## config.mk

```make
export PLATFORM = asap7
export DESIGN_NAME = uart_tx_ctrl
export DESIGN_NICKNAME = d
export VERILOG_FILES = /design/src/rtl/uart_pkg.sv /design/src/rtl/uart_tx_ctrl_bit_counter.sv /design/src/rtl/uart_tx_ctrl.sv
export SDC_FILE = /design/constraint.sdc
export NUM_CORES = 1
export LEC_CHECK = 0
export BUFFER_PORTS_ARGS = -buffer_cell BUFx2_ASAP7_75t_R
export CAP_MARGIN = 10
export CORE_AREA = 1 1 6.5 6.7
export CORNER = WC
export DETAILED_ROUTE_END_ITERATION = 6
export DIE_AREA = 0 0 7.5 7.7
export PLACE_DENSITY_LB_ADDON = 0.1
export SLEW_MARGIN = 20
export SYNTH_ARGS = -nofsm -noshare
export SYNTH_HDL_FRONTEND = slang
export SYNTH_HIERARCHICAL = 1
export SYNTH_MINIMUM_KEEP_SIZE = 0
export SYNTH_SLANG_ARGS = --single-unit
export TNS_END_PERCENT = 50
```

## constraint.sdc

```tcl
# times in ps, capacitances in fF
create_clock -name clk -period 620 [get_ports clk]
set_input_delay 31 -clock clk [delete_from_list [all_inputs] [get_ports clk]]
set_output_delay 31 -clock clk [all_outputs]
set_load 2 [all_outputs]
```

## src/rtl/uart_pkg.sv

```systemverilog
// Shared types and constants for the UART transmit path.
package uart_pkg;

    localparam int   UART_DATA_W = 8;
    localparam logic START_BIT   = 1'b0;
    localparam logic STOP_BIT    = 1'b1;

    typedef enum logic [2:0] {
        IDLE,
        START,
        DATA,
        PARITY,
        STOP
    } tx_state_t;

endpackage

```

## src/rtl/uart_tx_ctrl_bit_counter.sv

```systemverilog
// Data-bit counter: advances on each en pulse and wraps, done marks the last index.
module Bit_Counter #(
    parameter int W = 3
) (
    input  logic         clk,
    input  logic         rst_n,
    input  logic         en,
    output logic [W-1:0] count,
    output logic         done
);

    always_ff @(posedge clk or negedge rst_n) begin
        if (!rst_n)  count <= '0;
        else if (en) count <= count + 1'b1;
    end

    assign done = &count;

endmodule

```

## src/rtl/uart_tx_ctrl.sv

```systemverilog
// UART transmit controller: valid/ready byte intake, baud divider and 8N1 framing FSM.
// Optional even-parity bit when UART_TX_PARITY_EN is defined.
module uart_tx_ctrl
    import uart_pkg::*;
#(
    parameter int   CLKS_PER_BIT = 16,
    parameter logic IDLE_LEVEL   = 1'b1
) (
    input  logic                   clk,
    input  logic                   rst_n,
    input  logic [UART_DATA_W-1:0] tx_data,
    input  logic                   tx_valid,
    output logic                   tx_ready,
    output logic                   txd,
    output logic                   busy,
    output logic [2:0]             bit_idx
);

    localparam int               DIV_W    = $clog2(CLKS_PER_BIT);
    localparam logic [DIV_W-1:0] DIV_LAST = DIV_W'(CLKS_PER_BIT - 1);

    tx_state_t              state;
    logic [DIV_W-1:0]       div;
    logic [UART_DATA_W-1:0] shreg;
    logic                   bit_end;
    logic                   bit_en;
    logic                   bit_done;
`ifdef UART_TX_PARITY_EN
    logic                   parity;
`endif

    assign bit_end  = (div == DIV_LAST);
    assign bit_en   = (state == DATA) && bit_end;
    assign tx_ready = (state == IDLE);
    assign busy     = (state != IDLE);

    always_ff @(posedge clk or negedge rst_n) begin
        if (!rst_n) begin
            state <= IDLE;
            div   <= '0;
            shreg <= '0;
        end else begin
            case (state)
                IDLE: begin
                    div <= '0;
                    if (tx_valid) begin
                        shreg <= tx_data;
                        state <= START;
                    end
                end
                START: begin
                    div <= bit_end ? '0 : div + 1'b1;
                    if (bit_end) state <= DATA;
                end
                // Last data bit is flagged by the counter, not by a local count.
                DATA: begin
                    div <= bit_end ? '0 : div + 1'b1;
                    if (bit_end) begin
                        if (bit_done) begin
`ifdef UART_TX_PARITY_EN
                            state <= PARITY;
`else
                            state <= STOP;
`endif
                        end else begin
                            shreg <= shreg >> 1;
                        end
                    end
                end
`ifdef UART_TX_PARITY_EN
                PARITY: begin
                    div <= bit_end ? '0 : div + 1'b1;
                    if (bit_end) state <= STOP;
                end
`endif
                STOP: begin
                    div <= bit_end ? '0 : div + 1'b1;
                    if (bit_end) state <= IDLE;
                end
                default: begin
                    state <= IDLE;
                    div   <= '0;
                end
            endcase
        end
    end

`ifdef UART_TX_PARITY_EN
    always_ff @(posedge clk or negedge rst_n) begin
        if (!rst_n)                        parity <= 1'b0;
        else if (state == IDLE && tx_valid) parity <= ^tx_data;
    end
`endif

    // Decoded from registered state so reset forces the idle level immediately.
    always_comb begin
        txd = IDLE_LEVEL;
        case (state)
            START:   txd = START_BIT;
            DATA:    txd = shreg[0];
`ifdef UART_TX_PARITY_EN
            PARITY:  txd = parity;
`endif
            default: txd = IDLE_LEVEL;
        endcase
    end

    Bit_Counter #(.W(3)) u_bit_counter (
        .clk   (clk),
        .rst_n (rst_n),
        .en    (bit_en),
        .count (bit_idx),
        .done  (bit_done)
    );

endmodule

```

## asap7_excerpts/config.mk

```make
# Excerpt of asap7/config.mk
# A value set with ?= is a default, which the design's own settings replace.
export DONT_USE_CELLS          = *x1p*_ASAP7* *xp*_ASAP7*
export DONT_USE_CELLS          += SDF* ICG*
export MIN_ROUTING_LAYER       ?= M2
export MIN_CLK_ROUTING_LAYER   ?= M4
export MAX_ROUTING_LAYER       ?= M7
```

## asap7_excerpts/tech.lef

```lef
# Excerpt of asap7/lef/asap7_tech_1x_201209.lef
LAYER M1
  TYPE ROUTING ;
  DIRECTION VERTICAL ;
  PITCH 0.036 ;
  WIDTH 0.018 ;
END M1
LAYER M2
  TYPE ROUTING ;
  DIRECTION HORIZONTAL ;
  WIDTH 0.018 ;
  PITCH 0.045 0.036 ;
END M2
LAYER M3
  TYPE ROUTING ;
  DIRECTION VERTICAL ;
  PITCH 0.036 ;
  WIDTH 0.018 ;
END M3
LAYER M4
  TYPE ROUTING ;
  DIRECTION HORIZONTAL ;
  PITCH 0.048 ;
  WIDTH 0.024 ;
END M4
LAYER M5
  TYPE ROUTING ;
  DIRECTION VERTICAL ;
  PITCH 0.048 ;
  WIDTH 0.024 ;
END M5
LAYER M6
  TYPE ROUTING ;
  DIRECTION HORIZONTAL ;
  PITCH 0.064 ;
  WIDTH 0.032 ;
END M6
LAYER M7
  TYPE ROUTING ;
  DIRECTION VERTICAL ;
  PITCH 0.064 ;
  WIDTH 0.032 ;
  TYPE ROUTING ;
  DIRECTION VERTICAL ;
END M7
# Excerpt of asap7/lef/asap7sc7p5t_28_R_1x_220121a.lef
SITE asap7sc7p5t
  CLASS CORE ;
  SIZE 0.054 BY 0.270 ;
END asap7sc7p5t
```

## asap7_excerpts/setRC.tcl

```tcl
# Excerpt of asap7/setRC.tcl
# kohm/um and fF/um, for estimates until the routed wires are extracted.
set_layer_rc -layer M2 -resistance 4.62311E-02 -capacitance 1.84542E-01
set_layer_rc -layer M3 -resistance 3.63251E-02 -capacitance 1.53955E-01
set_layer_rc -layer M4 -resistance 2.03083E-02 -capacitance 1.89434E-01
set_layer_rc -layer M5 -resistance 1.93005E-02 -capacitance 1.71593E-01
set_layer_rc -layer M6 -resistance 1.18619E-02 -capacitance 1.76146E-01
set_layer_rc -layer M7 -resistance 1.25311E-02 -capacitance 1.47030E-01
set_wire_rc -signal -resistance 3.23151E-02 -capacitance 1.73323E-01
set_wire_rc -clock -resistance 5.13971E-02 -capacitance 1.44549E-01
```

## asap7_excerpts/cells.lib

```liberty
/* An excerpt, not the whole library; the values are those that the flow read. It holds, for a
   selection of cell families, the type with the most total area after synthesis of run 1. It also
   covers part of the worst setup path after synthesis of run 1. Delay tables are given for some
   arcs of that path. Of an arc's conditions, only those that set its delay on the path are kept.
   Further tables are examples, with their first few index points only. All files have the units and
   conditions of the first. Everything else is left out. */
/* asap7/lib/NLDM/asap7sc7p5t_INVBUF_RVT_SS_nldm_220122.lib.gz */
library (asap7sc7p5t_INVBUF_RVT_SS_nldm_211120) {
  delay_model : table_lookup;
  capacitive_load_unit (1,ff);
  leakage_power_unit : "1pW";
  time_unit : "1ps";
  voltage_unit : "1V";
  nom_temperature : 100;
  nom_voltage : 0.63;
  operating_conditions (PVT_0P63V_100C) {
    process : 1;
    temperature : 100;
    voltage : 0.63;
  }
  lu_table_template (delay_template_7x7_x1) {
    variable_1 : input_net_transition;
    variable_2 : total_output_net_capacitance;
  }
  cell (INVx1_ASAP7_75t_R) {
    area : 0.04374;
    leakage_power () {
      value : 707.158;
    }
    pin (Y) {
      direction : output;
      function : "!A";
      max_capacitance : 46.08;
    }
    pin (A) {
      direction : input;
      capacitance : 0.578766;
      rise_capacitance : 0.578766;
      fall_capacitance : 0.578112;
    }
  }
  cell (INVx2_ASAP7_75t_R) {
    area : 0.05832;
    pin (Y) {
      direction : output;
      function : "!A";
      max_capacitance : 92.16;
      timing () {
        related_pin : "A";
        timing_sense : negative_unate;
        timing_type : combinational;
        cell_fall (delay_template_7x7_x1) {
          index_1 ("5, 10, 20, 40, 80, 160, 320");
          index_2 ("1.44, 2.88, 5.76, 11.52, 23.04, 46.08, 92.16");
          values ( \
            "7.64839, 11.1772, 18.1694, 32.1173, 59.9632, 115.725, 227.122", \
            "9.46342, 13.0007, 20.0403, 33.9318, 61.8148, 117.44, 228.859", \
            "12.669, 16.7959, 23.8112, 37.7325, 65.6073, 121.241, 232.515", \
            "17.0873, 22.8326, 31.5101, 45.5291, 73.4547, 129.268, 240.304", \
            "23.0666, 31.2309, 43.3065, 60.842, 88.9141, 143.928, 254.577", \
            "31.041, 42.288, 59.2652, 84.1483, 119.386, 175.811, 286.956", \
            "41.5641, 57.5085, 81.2322, 115.708, 165.692, 236.708, 349.171" \
          );
        }
      }
    }
    pin (A) {
      direction : input;
      capacitance : 1.10936;
      rise_capacitance : 1.10936;
      fall_capacitance : 1.10765;
    }
  }
}
/* asap7/lib/NLDM/asap7sc7p5t_OA_RVT_SS_nldm_211120.lib.gz */
library (asap7sc7p5t_OA_RVT_SS_nldm_211120) {
  cell (OA22x2_ASAP7_75t_R) {
    area : 0.1458;
    leakage_power () {
      value : 2555.86;
    }
    pin (Y) {
      direction : output;
      function : "(A1 * B1) + (A1 * B2) + (A2 * B1) + (A2 * B2)";
      max_capacitance : 92.16;
    }
    pin (A1) {
      direction : input;
      capacitance : 0.505509;
      rise_capacitance : 0.501384;
      fall_capacitance : 0.505509;
    }
    pin (A2) {
      direction : input;
      capacitance : 0.543659;
      rise_capacitance : 0.543593;
      fall_capacitance : 0.543659;
    }
    pin (B1) {
      direction : input;
      capacitance : 0.46075;
      rise_capacitance : 0.46075;
      fall_capacitance : 0.460359;
    }
    pin (B2) {
      direction : input;
      capacitance : 0.51334;
      rise_capacitance : 0.51334;
      fall_capacitance : 0.508141;
    }
  }
}
/* asap7/lib/NLDM/asap7sc7p5t_SEQ_RVT_SS_nldm_220123.lib */
library (asap7sc7p5t_SEQ_RVT_SS_nldm_220123) {
  power_lut_template (passive_power_template_7x1) {
    variable_1 : input_transition_time;
  }
  cell (DFFASRHQNx1_ASAP7_75t_R) {
    area : 0.37908;
    leakage_power () {
      value : 4004.39;
    }
    pin (QN) {
      direction : output;
      function : "IQN";
      max_capacitance : 46.08;
    }
    pin (CLK) {
      direction : input;
      capacitance : 0.433982;
      rise_capacitance : 0.433982;
      fall_capacitance : 0.433396;
      internal_power () {
        when : "(!D * !RESETN * !SETN * !QN)";
        rise_power (passive_power_template_7x1) {
          index_1 ("5, 10, 20");
          values ( \
            "0.212268, 0.210696, 0.208206" \
          );
        }
      }
    }
    pin (D) {
      direction : input;
      capacitance : 0.527811;
      rise_capacitance : 0.527811;
      fall_capacitance : 0.521693;
    }
    pin (RESETN) {
      direction : input;
      capacitance : 0.704025;
      rise_capacitance : 0.704025;
      fall_capacitance : 0.701066;
    }
    pin (SETN) {
      direction : input;
      capacitance : 1.02641;
      rise_capacitance : 1.02641;
      fall_capacitance : 1.0259;
    }
    ff (IQN,IQNN) {
      clear : "!SETN";
      clocked_on : "CLK";
      next_state : "!D";
      preset : "!RESETN";
    }
  }
}
/* asap7/lib/NLDM/asap7sc7p5t_SIMPLE_RVT_SS_nldm_211120.lib.gz */
library (asap7sc7p5t_SIMPLE_RVT_SS_nldm_211120) {
  lu_table_template (delay_template_7x7_x1) {
    variable_1 : input_net_transition;
    variable_2 : total_output_net_capacitance;
  }
  cell (AND3x1_ASAP7_75t_R) {
    area : 0.08748;
    leakage_power () {
      value : 1507.8;
    }
    pin (Y) {
      direction : output;
      function : "(A * B * C)";
      max_capacitance : 46.08;
    }
    pin (A) {
      direction : input;
      capacitance : 0.548668;
      rise_capacitance : 0.547046;
      fall_capacitance : 0.548668;
    }
    pin (B) {
      direction : input;
      capacitance : 0.511133;
      rise_capacitance : 0.511133;
      fall_capacitance : 0.501984;
    }
    pin (C) {
      direction : input;
      capacitance : 0.510343;
      rise_capacitance : 0.510343;
      fall_capacitance : 0.499426;
    }
  }
  cell (OR3x1_ASAP7_75t_R) {
    area : 0.08748;
    pin (Y) {
      direction : output;
      function : "(A) + (B) + (C)";
      max_capacitance : 46.08;
      timing () {
        related_pin : "C";
        timing_sense : positive_unate;
        timing_type : combinational;
        cell_fall (delay_template_7x7_x1) {
          index_1 ("5, 10, 20, 40, 80, 160, 320");
          index_2 ("0.72, 1.44, 2.88, 5.76, 11.52, 23.04, 46.08");
          values ( \
            "43.1336, 48.6578, 57.6897, 73.1781, 101.795, 157.706, 269.092", \
            "44.2832, 49.8127, 58.8612, 74.3498, 102.966, 158.86, 270.26", \
            "46.2898, 51.8108, 60.8392, 76.32, 104.954, 160.882, 272.265", \
            "49.9615, 55.4759, 64.4735, 79.9924, 108.598, 164.506, 275.89", \
            "55.8616, 61.5917, 70.8082, 86.4769, 115.17, 171.063, 282.463", \
            "63.9555, 70.0792, 79.7669, 95.8531, 124.937, 181.136, 292.48", \
            "75.9836, 82.5547, 92.858, 109.67, 139.301, 195.703, 307.468" \
          );
        }
      }
    }
    pin (A) {
      direction : input;
      capacitance : 0.549179;
      rise_capacitance : 0.549179;
      fall_capacitance : 0.548439;
    }
    pin (B) {
      direction : input;
      capacitance : 0.510903;
      rise_capacitance : 0.504309;
      fall_capacitance : 0.510903;
    }
    pin (C) {
      direction : input;
      capacitance : 0.511424;
      rise_capacitance : 0.50249;
      fall_capacitance : 0.511424;
    }
  }
  cell (XNOR2x1_ASAP7_75t_R) {
    area : 0.17496;
    pin (Y) {
      direction : output;
      function : "(A * B) + (!A * !B)";
      max_capacitance : 46.08;
      timing () {
        related_pin : "B";
        timing_sense : negative_unate;
        timing_type : combinational;
        when : "!A";
        cell_rise (delay_template_7x7_x1) {
          index_1 ("5, 10, 20, 40, 80, 160, 320");
          index_2 ("0.72, 1.44, 2.88, 5.76, 11.52, 23.04, 46.08");
          values ( \
            "14.7388, 19.4558, 28.696, 46.9936, 83.4656, 156.255, 301.836", \
            "16.0648, 20.7886, 30.0846, 48.3892, 84.8596, 157.716, 303.252", \
            "18.6137, 23.3377, 32.6307, 50.9485, 87.4187, 160.209, 305.742", \
            "22.6811, 28.1263, 37.6479, 56.0862, 92.6473, 165.381, 310.882", \
            "28.1517, 34.8393, 46.4189, 66.2079, 102.768, 175.481, 321.024", \
            "35.5473, 43.8451, 58.4673, 82.4853, 123.197, 195.044, 341.561", \
            "45.4114, 56.3098, 74.9241, 105.14, 154.272, 236.759, 383.023" \
          );
        }
      }
    }
    pin (A) {
      direction : input;
      capacitance : 1.3931;
      rise_capacitance : 1.38115;
      fall_capacitance : 1.3931;
    }
    pin (B) {
      direction : input;
      capacitance : 1.40192;
      rise_capacitance : 1.39616;
      fall_capacitance : 1.40192;
    }
  }
}
```

Word-level counts from Yosys, hierarchy flattened
Cells that the tools add are included.
W data, S select, Z words.
Storage, ports and cells
  bits of input ports: 11
  bits in read-only memories: 0
  register bits after elaboration: 18
  bits in writable memories: 0
  output and inout port bits: 6
  memories kept: 0
  logic and storage cells: 37
  latch bits: 0
Operators by class
  multipliers: 0
  divide/modulo/power cells: 0
  order comparisons: 0
  shift operators: 0
  mux-type cells: 13
  bitwise logic cells: 0
  eq/ne operators: 10
  $add $sub $neg: 2
  reductions and logical operators: 8
Operators by type and width (number)
  $mux W8: 3
  $pmux W8 S2: 1
  $mux W3: 5
  $ne A2 B2 Y1 const B: 6
  $pmux W3 S4: 1
  $mux W4: 2
  $reduce_and A5 Y1: 1
  $add A4 B1 Y4 const B: 1
  $eq A4 B4 Y1 const B: 1
  $reduce_and A4 Y1: 1
  $add A3 B1 Y3 const B: 1
  $eq A3 B1 Y1 const B: 1
  $eq A3 B2 Y1 const B: 1
  $eq A3 B3 Y1 const B: 1
  $logic_not A3 Y1: 1
  $reduce_and A3 Y1: 1
  $reduce_bool A3 Y1: 1
  $reduce_or A3 Y1: 1
  $pmux W1 S2: 1
  $reduce_bool A2 Y1: 1
  $logic_and A1 B1 Y1: 1

Logic depth before layout (Yosys ltp)
Gate-level depths: netlist of run 1.
  depth after elaboration: 4
  gate-level depth with buffers: 7
  mapped depth without buffers: 6

Hierarchy
Netlist of run 1, hierarchy kept.
By module, submodules not included
  uart_tx_ctrl: instances 1, area each 12.306 um^2, sequential area each 5.686 um^2, cells each 83
  Bit_Counter: instances 1, area each 2.129 um^2, sequential area each 1.137 um^2, cells each 15

Least setup slack after synthesis of run 1
OpenSTA, ideal clock, no wires.
  kind: flip-flop to flip-flop
  from: register div[0]
  to: register u_bit_counter.count[2]
  clock period less this slack: 420.4 ps
  arrival time: 382.3 ps
  cell stages (with the launch flop): 7
  path buffers: 0
  setup slack: 199.6 ps
  setup time: 38.1 ps
  data required time: 581.9 ps
  cells stage by stage: DFFASRHQNx1 > OR4x1 > OR3x2 > INVx1 > INVx2 > OR3x1 > XNOR2x1
Between the ends
  word-level cells in the longest chain between the ends: 2
RTL lines
  start: declaration: RTL line uart_tx_ctrl.sv:23  | logic [DIV_W-1:0] div;
  start signal: assignment: RTL line uart_tx_ctrl.sv:52  | div <= bit_end ? '0 : div + 1'b1;
  start signal: assignment: RTL line uart_tx_ctrl.sv:57  | div <= bit_end ? '0 : div + 1'b1;
  start signal: assignment: RTL line uart_tx_ctrl.sv:77  | div <= bit_end ? '0 : div + 1'b1;
  $eq A4 B4 Y1: RTL line uart_tx_ctrl.sv:32  | assign bit_end = (div == DIV_LAST);
  $logic_and A1 B1 Y1: RTL line uart_tx_ctrl.sv:33  | assign bit_en = (state == DATA) && bit_end;
  named net bit_en: RTL line uart_tx_ctrl.sv:26  | logic bit_en;
  end signal: assignment: RTL line uart_tx_ctrl_bit_counter.sv:14  | else if (en) count <= count + 1'b1;
  end: declaration: RTL line uart_tx_ctrl_bit_counter.sv:8  | output logic [W-1:0] count,
The timed path passes the listed nets, and every way through them passes these cells.
A chain may end at the register's enable or synchronous reset.

Final worst setup path of run 1
Ends and elaborated chain as after synthesis.

The excerpt's cells in the synthesized netlist of run 1
Instances and area
  DFFASRHQNx1: number 18, area 6.823 um^2
  OA22x2: number 7, area 1.021 um^2
  INVx1: number 17, area 0.744 um^2
  AND3x1: number 7, area 0.612 um^2
  OR3x1: number 3, area 0.262 um^2
  INVx2: number 3, area 0.175 um^2
  XNOR2x1: number 1, area 0.175 um^2
  types not in the excerpt (20): number 42, area 4.622 um^2
  all cells: number 98, area 14.434 um^2

Cell delays on the worst setup path before layout of run 1
OpenSTA, ideal clock, no wires.
Start of the path
  kind: flip-flop to flip-flop
  clock arrival at the launching flip-flop: 0.0 ps
Arc by arc
  DFFASRHQNx1: arc CLK -> QN, edges rise -> fall, input slew 0.0 ps, output load 3.32 fF, cell delay 105.2 ps, arrival at the output 105.2 ps
  OR4x1: arc C -> Y, edges fall -> fall, input slew 64.2 ps, output load 3.41 fF, cell delay 85.6 ps, arrival at the output 190.8 ps
  OR3x2: arc C -> Y, edges fall -> fall, input slew 49.6 ps, output load 3.80 fF, cell delay 72.3 ps, arrival at the output 263.1 ps
  INVx1: arc A -> Y, edges fall -> rise, input slew 35.5 ps, output load 2.50 fF, cell delay 32.6 ps, arrival at the output 295.7 ps
  INVx2: arc A -> Y, edges rise -> fall, input slew 43.4 ps, output load 0.51 fF, cell delay 13.8 ps, arrival at the output 309.4 ps
  OR3x1: arc C -> Y, edges fall -> fall, input slew 13.4 ps, output load 1.89 fF, cell delay 53.3 ps, arrival at the output 362.8 ps
  XNOR2x1: arc B -> Y, edges fall -> rise, input slew 31.4 ps, output load 0.53 fF, cell delay 19.6 ps, arrival at the output 382.3 ps
At the end point
  arrival time: 382.3 ps
  data required time: 581.9 ps
  setup slack: 199.6 ps

==> results.toml, run 1 <==
[worst_hold_path]
hold_class = "in -> reg"
hold_start = "tx_data[7]"
min_to = "shreg[7]$_DFFE_PN0P_"
holdPathStages = 4

[run]
max_cap_viol_count = 0

[synth]
syn_inst = 98
synth_area_leader_cell = "DFFASRHQNx1"
synth_flop_cell = "DFFASRHQNx1"
synth_area_um2 = 14.4
synth_seq_cells = 18
yosys-top-cells-area = "DFFASRHQNx1 (47%), OA22x2 (7.1%), OAI22x1 (7.1%)"
synth_cell_type_count = 27
synth.yosys.seq_area_share_pct = 47.3
ys.warnings.count = 33
synth.avg_cell_area_um2 = 0.147
async_flop_share_pct = 100
netlist.area_leader.share_pct = 47.3

[critical_path]
end_kind = "register"
slowest_stage = "DFFASRHQNx1"
rr_startpoint = "div[0]$_DFF_PN0_"
path_class = "reg -> reg"
critPathLaunch = "div[0]$_DFF_PN0_"
reg2reg_depth = 6
cp.required_ps = 661
max_stage_delay_ps = 123
path_cells = "OR4x1, OR3x2, INVx1, INVx2, OR3x1, XNOR2x1"
rrSetupSlack_ps = 175
worstPathArrival_ps = 486
cp_top_family = "simple AND/OR/NAND/NOR gates"
path_buf_inv = 2
start_kind = "register"
r2r_end = "u_bit_counter/count[2]$_DFFE_PN0P_"
critPathMaxFanout = 8

[cts]
clk_pin_slew_ps = 47
clock_latency_ps = 65
cts_setup_buffers = 0
cts_root_buffer = "BUFx2"
hold_buffers = 2
tritoncts = "done"
htree_levels = 1
cts_buffer_depth = 2
numCtsBuffers = 3
cts.sink_count = 18
cts.repair.resized = 0

[sta]
fmaxAchievable_mhz = 2250
max-slew-margin-rel_pct = 27.3
fin_setup_tns_ps = 0
rsz0062_at_grt = "no"
final_max_slew_viol_count = 0
min_period_ps = 445
setup_viol = 0
finClkSkew_ps = 5.69
hold_viol = 0
setup_ws_ps = 175
fin_crit_sh_pct = 71.8
tightest_slew_ps = 233

[floorplanning]
fp-row-count = 20
dieArea_um2 = 57.8
die_w_um = 7.50
ios = 17
die_h_um = 7.70
start_util_pct = 49.0
fp.coreArea_um2 = 29.5

[detailed_routing]
firstDrtPassIters = 2
num_vias = 933
drt-vias-per-instance = 5.46
m3_length_um = 115
avgRoutedWirePerCell_um = 1.36
m4_length_um = 20
ant_nets = 0
drc = 0
dr.first_iter.drc_count = 8
finalWirelength_um = 233
wirelength_m2_um = 86

[finish]
layout_common_cells = "BUFx2 (21), DFFASRHQNx1 (18), TIEHIx1 (18), INVx1 (17)"
syn_to_final_growth_pct = 21.3
final_common_cell = "BUFx2"
drive_gt1_share_pct = 35.9
antennaDiodeCount = 0
nFillCells = 174
fin_nets = 143

[global_routing]
grt_start_max_net_pins = 19
grt_pass1_vias = 916
gr-total-overflow = 0
grt_pass1_wl_um = 392
groute.usage.overall_pct = 5.30

[placed_design]
io_buffers = 16
place_congestion = 0.463
pre_cts_ws_ps = 177
hpwl_um = 182

[power]
ir_drop_uv = 3660
powerDensity_nw_per_um2 = 5940
p_leak_nw = 164

[status]
status = "complete, no violations"
[routing by layer]
metal	track usage (%)	part of all wire, %
M7	0	0
M6	0	0
M5	2.67	4.3
M4	1.98	8.6
M3	10.3	49
M2	11.1	37
[worst max path at each step]
| stage | endpoint | slack (ps) | cells past startpoint |
|---|---|---|---|
| final | u_bit_counter/count[2]$_DFFE_PN0P_ | 175 | 6 |
| after CTS | u_bit_counter/count[2]$_DFFE_PN0P_ | 176 | 6 |
| after global routing | u_bit_counter/count[2]$_DFFE_PN0P_ | 164 | 6 |
| after floorplan | u_bit_counter/count[2]$_DFFE_PN0P_ | 200 | 6 |
| after global placement | u_bit_counter/count[2]$_DFFE_PN0P_ | 185 | 6 |
| after detailed placement | u_bit_counter/count[2]$_DFFE_PN0P_ | 177 | 6 |
[tightest hold or removal path, delay by kind of cell]
kind	cells	cell delay, ps
buf+inv	2	33
simple gates	1	24
compound gates	1	12
[logic make-up after synthesis]
family	after synthesis	share of synthesized area [%]
xor+xnor	4	4.55
buf+inv	25	9.80
compound gates	26	23.1
simple gates	23	14.6
flops	18	47.3
other cells	2	0.606
[through the flow]
stage / instance area [um2] / hold WS [ps] / std cells / power [W] / utilization (%)
6_report: 17.5 / 4.44 / 171 / 0.000104 / 59.5
5_1_grt: 17.5 / 1.64 / 171 / 0.000108 / 59.5
4_1_cts: 17.5 / 3.36 / 171 / 0.000104 / 59.5
3_3_place_gp: 17.0 / 55.5 / 165 / 0.0000878 / 57.6
3_5_place_dp: 17.0 / 55.5 / 165 / 0.0000885 / 57.6
2_1_floorplan: 15.1 / 2.75 / 114 / 0.0000823 / -
[registers in the layout, indices dropped and copies added (netlist names)]
signal,flops
u_bit_counter/count,3
shreg,8
state,3
div,4
[report_power, final]
part           switching [W]  total [W]  leakage, nW  internal (W)
Sequential         0.0000107  0.0000499         40.5     0.0000391
Clock             0.00000780  0.0000159         6.13    0.00000812
Combinational      0.0000174  0.0000382          118     0.0000207
[synthesized netlist by cell type (all sizes together) (2+ instances only)]
cell type,count
INV,20
OA22,7
OA211,2
DFFASRHQN,18
NAND2,3
OAI21,2
BUF,5
XNOR2,2
NOR2,2
AND3,7
OR3,4
AND2,4
OR4,2
OA21,3
XOR2,2
AO21,4
TIEHI,2
OAI22,7
[layout make-up]
class                      instances  area (um2)  area share, %
sequential                        18        6.82           39.0
multi-input combinational         53        6.11           34.9
timing repair buffer              18        1.31           7.49
tap                               40        1.17           6.66
inverter                          20       0.919           5.25
tie                               18       0.787           4.50
clock buffer                       4       0.394           2.25
(Power assumes the default switching activity.)
==> inputs of run 2 (changes only) <==
- clock period: 620 -> 365 ps (I/O delays scaled with it)
==> run 2 against run 1 <==
  * Register-to-register slack lost 170 ps
  * Routed wire length grew 16%
  * Flip-flop and latch count unchanged
  * Global-route usage rose by 0.95 points
  * Die area unchanged
  * Via count rose by 17%
  * Design area grew 12%
  * Critical path depth decreased by 1
  * Combinational power grew 120%
  * Highest routed layer unchanged
  * Sequential power is 57% higher
  * Critical endpoint is now shreg[5]$_DFFE_PN0P_
==> results.toml, run 2 (synthesis results as in run 1) <==
[critical_path]
worstPathArrival_ps = 398
start_kind = "register"
end_kind = "register"
path_cells = "OR4x1, OR3x2, BUFx6f, OA22x2, OAI22x1"
cp.required_ps = 400
critPathMaxFanout = 6
max_stage_delay_ps = 101
path_class = "reg -> reg"
rrSetupSlack_ps = 2
slowest_stage = "DFFASRHQNx1"

[detailed_routing]
finalWirelength_um = 270
ant_nets = 0
dr.first_iter.drc_count = 12
drt-vias-per-instance = 5.55
num_vias = 1093
firstDrtPassIters = 2
avgRoutedWirePerCell_um = 1.37
drc = 0

[placed_design]
place_congestion = 0.479
hpwl_um = 197
pre_cts_ws_ps = -20.2
io_buffers = 16

[floorplanning]
die_w_um = 7.50
dieArea_um2 = 57.8
fp-row-count = 20
ios = 17
die_h_um = 7.70
fp.coreArea_um2 = 29.5
start_util_pct = 49.0

[finish]
layout_common_cells = "BUFx2 (41), DFFASRHQNx1 (18), TIEHIx1 (18), INVx1 (15)"
top_regs = "shreg: 8 flops, div: 4 flops"
regArea_um2 = 6.82
final_common_cell = "BUFx2"
nFillCells = 152
multi_input_area_um2 = 6.11
regMostFlops = "shreg"
drive_gt1_share_pct = 47.8
syn_to_final_growth_pct = 35.9
fin_nets = 170
largest_reg_flops = 8
antennaDiodeCount = 0

[global_routing]
groute.usage.overall_pct = 6.24
grt_start_max_net_pins = 19
gr-total-overflow = 0
grt_pass1_wl_um = 461
grt_pass1_vias = 1057

[sta]
final_max_slew_viol_count = 0
finClkSkew_ps = 6.75
fin_setup_tns_ps = 0
fin_crit_sh_pct = 99.4
setup_ws_ps = 2.13
hold_viol = 0
max-slew-margin-rel_pct = 62.2
hold_slack_ps = 2.76
rsz0062_at_grt = "yes"
min_period_ps = 363
tightest_slew_ps = 121
setup_viol = 0
fmaxAchievable_mhz = 2760

[status]
status = "complete, no violations"

[power]
intPower_w = 0.000118
powerDensity_nw_per_um2 = 9380
ir_drop_uv = 6060
pwr-share-comb_pct = 46.6
pwr-share-seq_pct = 42.5
switchingPower_w = 0.0000653
swShare_pct = 35.5
clockPowerShare_pct = 11.0
p_leak_nw = 213

[worst_hold_path]
hold_class = "in -> async"

[cts]
htree_levels = 1
clock_latency_ps = 67
numCtsBuffers = 3
cts_buffer_depth = 2
cts_root_buffer = "BUFx2"
tritoncts = "done"
clk_pin_slew_ps = 48
cts.sink_count = 18

[run]
max_cap_viol_count = 0
-- run 2: layout make-up --
cell class / instances / area share [%]
clock buffer: 3 / 1.12
tie: 18 / 4.01
tap: 40 / 5.95
multi-input combinational: 53 / 31.2
sequential: 18 / 34.8
timing repair buffer: 45 / 18.1
inverter: 20 / 4.83
-- run 2: routing by layer --
metal	track usage [%]	up-vias	wire (um)	part of all wire (%)
M1	-	425	-	-
M2	13.2	592	101	37
M3	12.7	64	137	51
M4	1.91	12	20	7.4
M5	2.74	0	11	4.1
M6	0	0	0	0
M7	0	-	0	0
-- run 2: path summary, 6_finish.rpt --
check | start | end | cells past startpoint
setup / recovery | div[2]$_DFF_PN0_ | shreg[5]$_DFFE_PN0P_ | 5
hold / removal | rst_n | shreg[4]$_DFFE_PN0P_ | 3
setup reg to reg | div[2]$_DFF_PN0_ | shreg[5]$_DFFE_PN0P_ | 5
hold reg to reg | shreg[3]$_DFFE_PN0P_ | shreg[3]$_DFFE_PN0P_ | 1
max in group asynchronous | rst_n | div[2]$_DFF_PN0_ | 3
min in group clk | tx_valid | state[0]$_DFFE_PN0P_ | 3
-- run 2: metrics by stage --
step | std cells | util (%) | instance area (um2) | power, W
CTS | 195 | 65.6 | 19.3 | 0.000182
finish | 197 | 66.6 | 19.6 | 0.000184
global route | 197 | 66.6 | 19.6 | 0.000191
global placement | 178 | 60.9 | 17.9 | 0.000155
detailed placement | 178 | 60.9 | 17.9 | 0.000157
floorplan | 114 | - | 15.1 | 0.000140
-- run 2: repair_timing --
item	in CTS	in global routing
setup endpoints to repair	11	10
hold buffers	11	0
pin swaps	1	4
setup buffers	4	2
hold endpoints to repair	26	0
resized for setup	2	7
-- run 2: power groups by stage --
stage,clock (W),sequential [W],combinational [W]
floorplan,0,0.0000804,0.0000593
global placement,0,0.0000802,0.0000751
detailed placement,0,0.0000805,0.0000769
CTS,0.0000205,0.0000780,0.0000833
global route,0.0000220,0.0000792,0.0000894
finish,0.0000202,0.0000781,0.0000857
-- run 2: worst max-delay path, delay by kind of cell (launching register included) --
family | cells | cell delay, ps
AOI/OAI and AO/OA | 2 | 62
and+or+nand+nor | 2 | 135
DFF | 1 | 101
buffers and inverters | 1 | 35
==> inputs of run 3 (changes only) <==
- CORE_AREA: 1 1 6.5 6.7 -> 1 1 6.8 7
- DIE_AREA: 0 0 7.5 7.7 -> 0 0 7.8 8
- SYNTH_HIERARCHICAL: 1 -> unset
- SYNTH_MINIMUM_KEEP_SIZE: 0 -> unset
==> run 3 against run 2 <==
  * Clock power barely moved
  * Routed wire length increased by 17%
  * Area after synthesis up 13%
  * Critical path depth is 1 lower
  * Via count is 13% higher
  * Largest cell class is now multi-input combinational cells
  * Largest power group unchanged
==> results.toml, run 3 <==
[status]
status = "complete, no violations"

[floorplanning]
start_util_pct = 50.4
die_h_um = 8
ios = 17
dieArea_um2 = 62.4
die_w_um = 7.80
fp-row-count = 21
fp.coreArea_um2 = 32.5

[critical_path]
start_kind = "register"
path_cells = "BUFx3, OR3x1, AO21x1, BUFx3"
slowest_stage = "DFFASRHQNx1"
rrSetupSlack_ps = 4
cp.required_ps = 347
path_buf_inv = 2
path_class = "reg -> out"
cp_common_cell = "BUFx3"
end_kind = "output pin"
cp_top_family = "flip-flops"
worstPathArrival_ps = 343
r2r_end = "div[2]$_DFF_PN0_"
critPathMaxFanout = 4
rr_startpoint = "state[1]$_DFFE_PN0P_"
max_stage_delay_ps = 124
reg2reg_depth = 5

[sta]
min_period_ps = 361
tightest_slew_ps = 120
rsz0062_at_grt = "yes"
max-slew-margin-rel_pct = 62.5
finClkSkew_ps = 5.76
hold_viol = 0
final_max_slew_viol_count = 0
setup_viol = 0
fmaxAchievable_mhz = 2770
hold_slack_ps = 6.62
fin_crit_sh_pct = 99.0

[synth]
synth.yosys.seq_area_share_pct = 41.7
yosys-top-cells-area = "DFFASRHQNx1 (42%), AO31x2 (10%), AO221x1 (6.2%)"
synth_area_leader_cell = "DFFASRHQNx1"
synth.avg_cell_area_um2 = 0.151
syn_inst = 108
synth_seq_cells = 18
synth_cell_type_count = 27
netlist.area_leader.share_pct = 41.7
synth_common_cells = "DFFASRHQNx1 (18), INVx1 (15), OA21x2 (8), OR4x1 (8)"
ys.warnings.count = 1
yosysMostFrequentCell = "DFFASRHQNx1"
synth_area_um2 = 16.3
async_flop_share_pct = 100
synth_flop_cell = "DFFASRHQNx1"

[power]
ir_drop_uv = 6510
powerDensity_nw_per_um2 = 9990
p_leak_nw = 236

[cts]
cts.sink_count = 18
cts_root_buffer = "BUFx2"
cts_buffer_depth = 2
clk_pin_slew_ps = 47
clock_latency_ps = 66
numCtsBuffers = 3
htree_levels = 1
tritoncts = "done"

[placed_design]
place_congestion = 0.483
dp.cells = 195
hpwl_um = 240
dpl-instance-area_um2 = 20.4
io_buffers = 16

[finish]
drive_gt1_share_pct = 47.0
fin_area_um2 = 21.6
regMostFlops = "shreg"
layout_common_cells = "BUFx2 (33), DFFASRHQNx1 (18), TIEHIx1 (18), INVx1 (14), BUFx3 (9)"
stdcell_count = 206
antennaDiodeCount = 0
fin_nets = 177
nFillCells = 186
largest_reg_flops = 8
top_regs = "shreg: 8 flops, div: 4 flops"
syn_to_final_growth_pct = 32.2
final_common_cell = "BUFx2"

[detailed_routing]
avgRoutedWirePerCell_um = 1.53
drc = 0
num_vias = 1233
finalWirelength_um = 316
ant_nets = 0
firstDrtPassIters = 4
drt-vias-per-instance = 5.99
dr.first_iter.drc_count = 30

[global_routing]
gr-total-overflow = 0
grt_pass1_vias = 1230
grt_pass1_wl_um = 512
groute.usage.overall_pct = 6.36
grt_start_max_net_pins = 19

[worst_hold_path]
hold_class = "in -> reg"
min_to = "shreg[7]$_DFFE_PN0P_"
holdPathStages = 4
hold_start = "tx_data[7]"

[run]
max_cap_viol_count = 0
## run 3: cell count changes after synthesis, moves of 5 or more
| cell | change |
|---|---|
| AO221x1 | +7 |
| AO31x2 | +7 |
| OA22x2 | -7 |
| OAI22x1 | -7 |
| OR4x1 | +6 |
| BUFx2 | +5 |
| OA21x2 | +5 |
## run 3: where the power goes
part	switching, W	internal (W)
combinational	0.0000532	0.0000641
clock	0.0000134	0.00000666
sequential	0.0000102	0.0000681
## run 3: worst max path at each step
stage | start | endpoint | cells past startpoint
finish | state[1]$_DFFE_PN0P_ | txd | 4
global route | state[1]$_DFFE_PN0P_ | txd | 4
CTS | state[0]$_DFFE_PN0P_ | shreg[7]$_DFFE_PN0P_ | 6
detailed placement | state[1]$_DFFE_PN0P_ | shreg[7]$_DFFE_PN0P_ | 6
global placement | state[0]$_DFFE_PN0P_ | shreg[6]$_DFFE_PN0P_ | 5
floorplan | div[0]$_DFF_PN0_ | shreg[0]$_DFFE_PN0P_ | 4
## run 3: logic make-up (layout without fill, tap and decap cells)
family	count (synthesis)	count (layout)	synth area share (%)
flops	18	18	41.7
compound gates	29	29	25.7
simple gates	32	32	19.9
xor+xnor	5	5	4.91
buf+inv	23	62	7.49
other cells	1	18	0.268
## run 3: metal layers
| layer | routed length [um] | track usage [%] |
|---|---|---|
| M2 | 100 | 12.4 |
| M3 | 181 | 14.4 |
| M4 | 19 | 1.49 |
| M5 | 14 | 2.52 |
| M6 | 0 | 0 |
| M7 | 0 | 0 |
## run 3: stage by stage
step                total power [W]  setup WS [ps]  setup TNS [ps]  util, %
floorplan                  0.000160          -3.73           -26.1        -
global placement           0.000184           10.0               0     63.0
detailed placement         0.000186           6.47               0     63.0
CTS                        0.000215          0.971               0     66.1
global route               0.000224          -5.64           -13.0     66.6
finish                     0.000216           3.76               0     66.6
## run 3: cell type report
| type | instances | area, um2 | share of cell area [%] |
|---|---|---|---|
| Sequential cell | 18 | 6.82 | 31.6 |
| Tap cell | 42 | 1.22 | 5.67 |
| Inverter | 16 | 0.729 | 3.37 |
| Timing Repair Buffer | 43 | 3.56 | 16.5 |
| Tie cell | 18 | 0.787 | 3.64 |
| Multi-Input combinational cell | 66 | 8.27 | 38.3 |
| Clock buffer | 3 | 0.219 | 1.01 |
## run 3: what timing repair did
item                                    4_1_cts  5_1_grt
endpoints found under the setup margin        4       10
resized for setup                             7        5
setup buffers                                 7        1
hold endpoints to repair                     18        0
pin swaps                                     0        4
hold buffers                                  2        0
## run 3: worst register-to-register path: cells and delay by family, from the launching register on
| family | cells | stage delay (ps) |
|---|---|---|
| flops | 1 | 124 |
| simple gates | 1 | 45 |
| xor+xnor | 1 | 49 |
| compound gates | 1 | 41 |
| buf+inv | 2 | 75 |
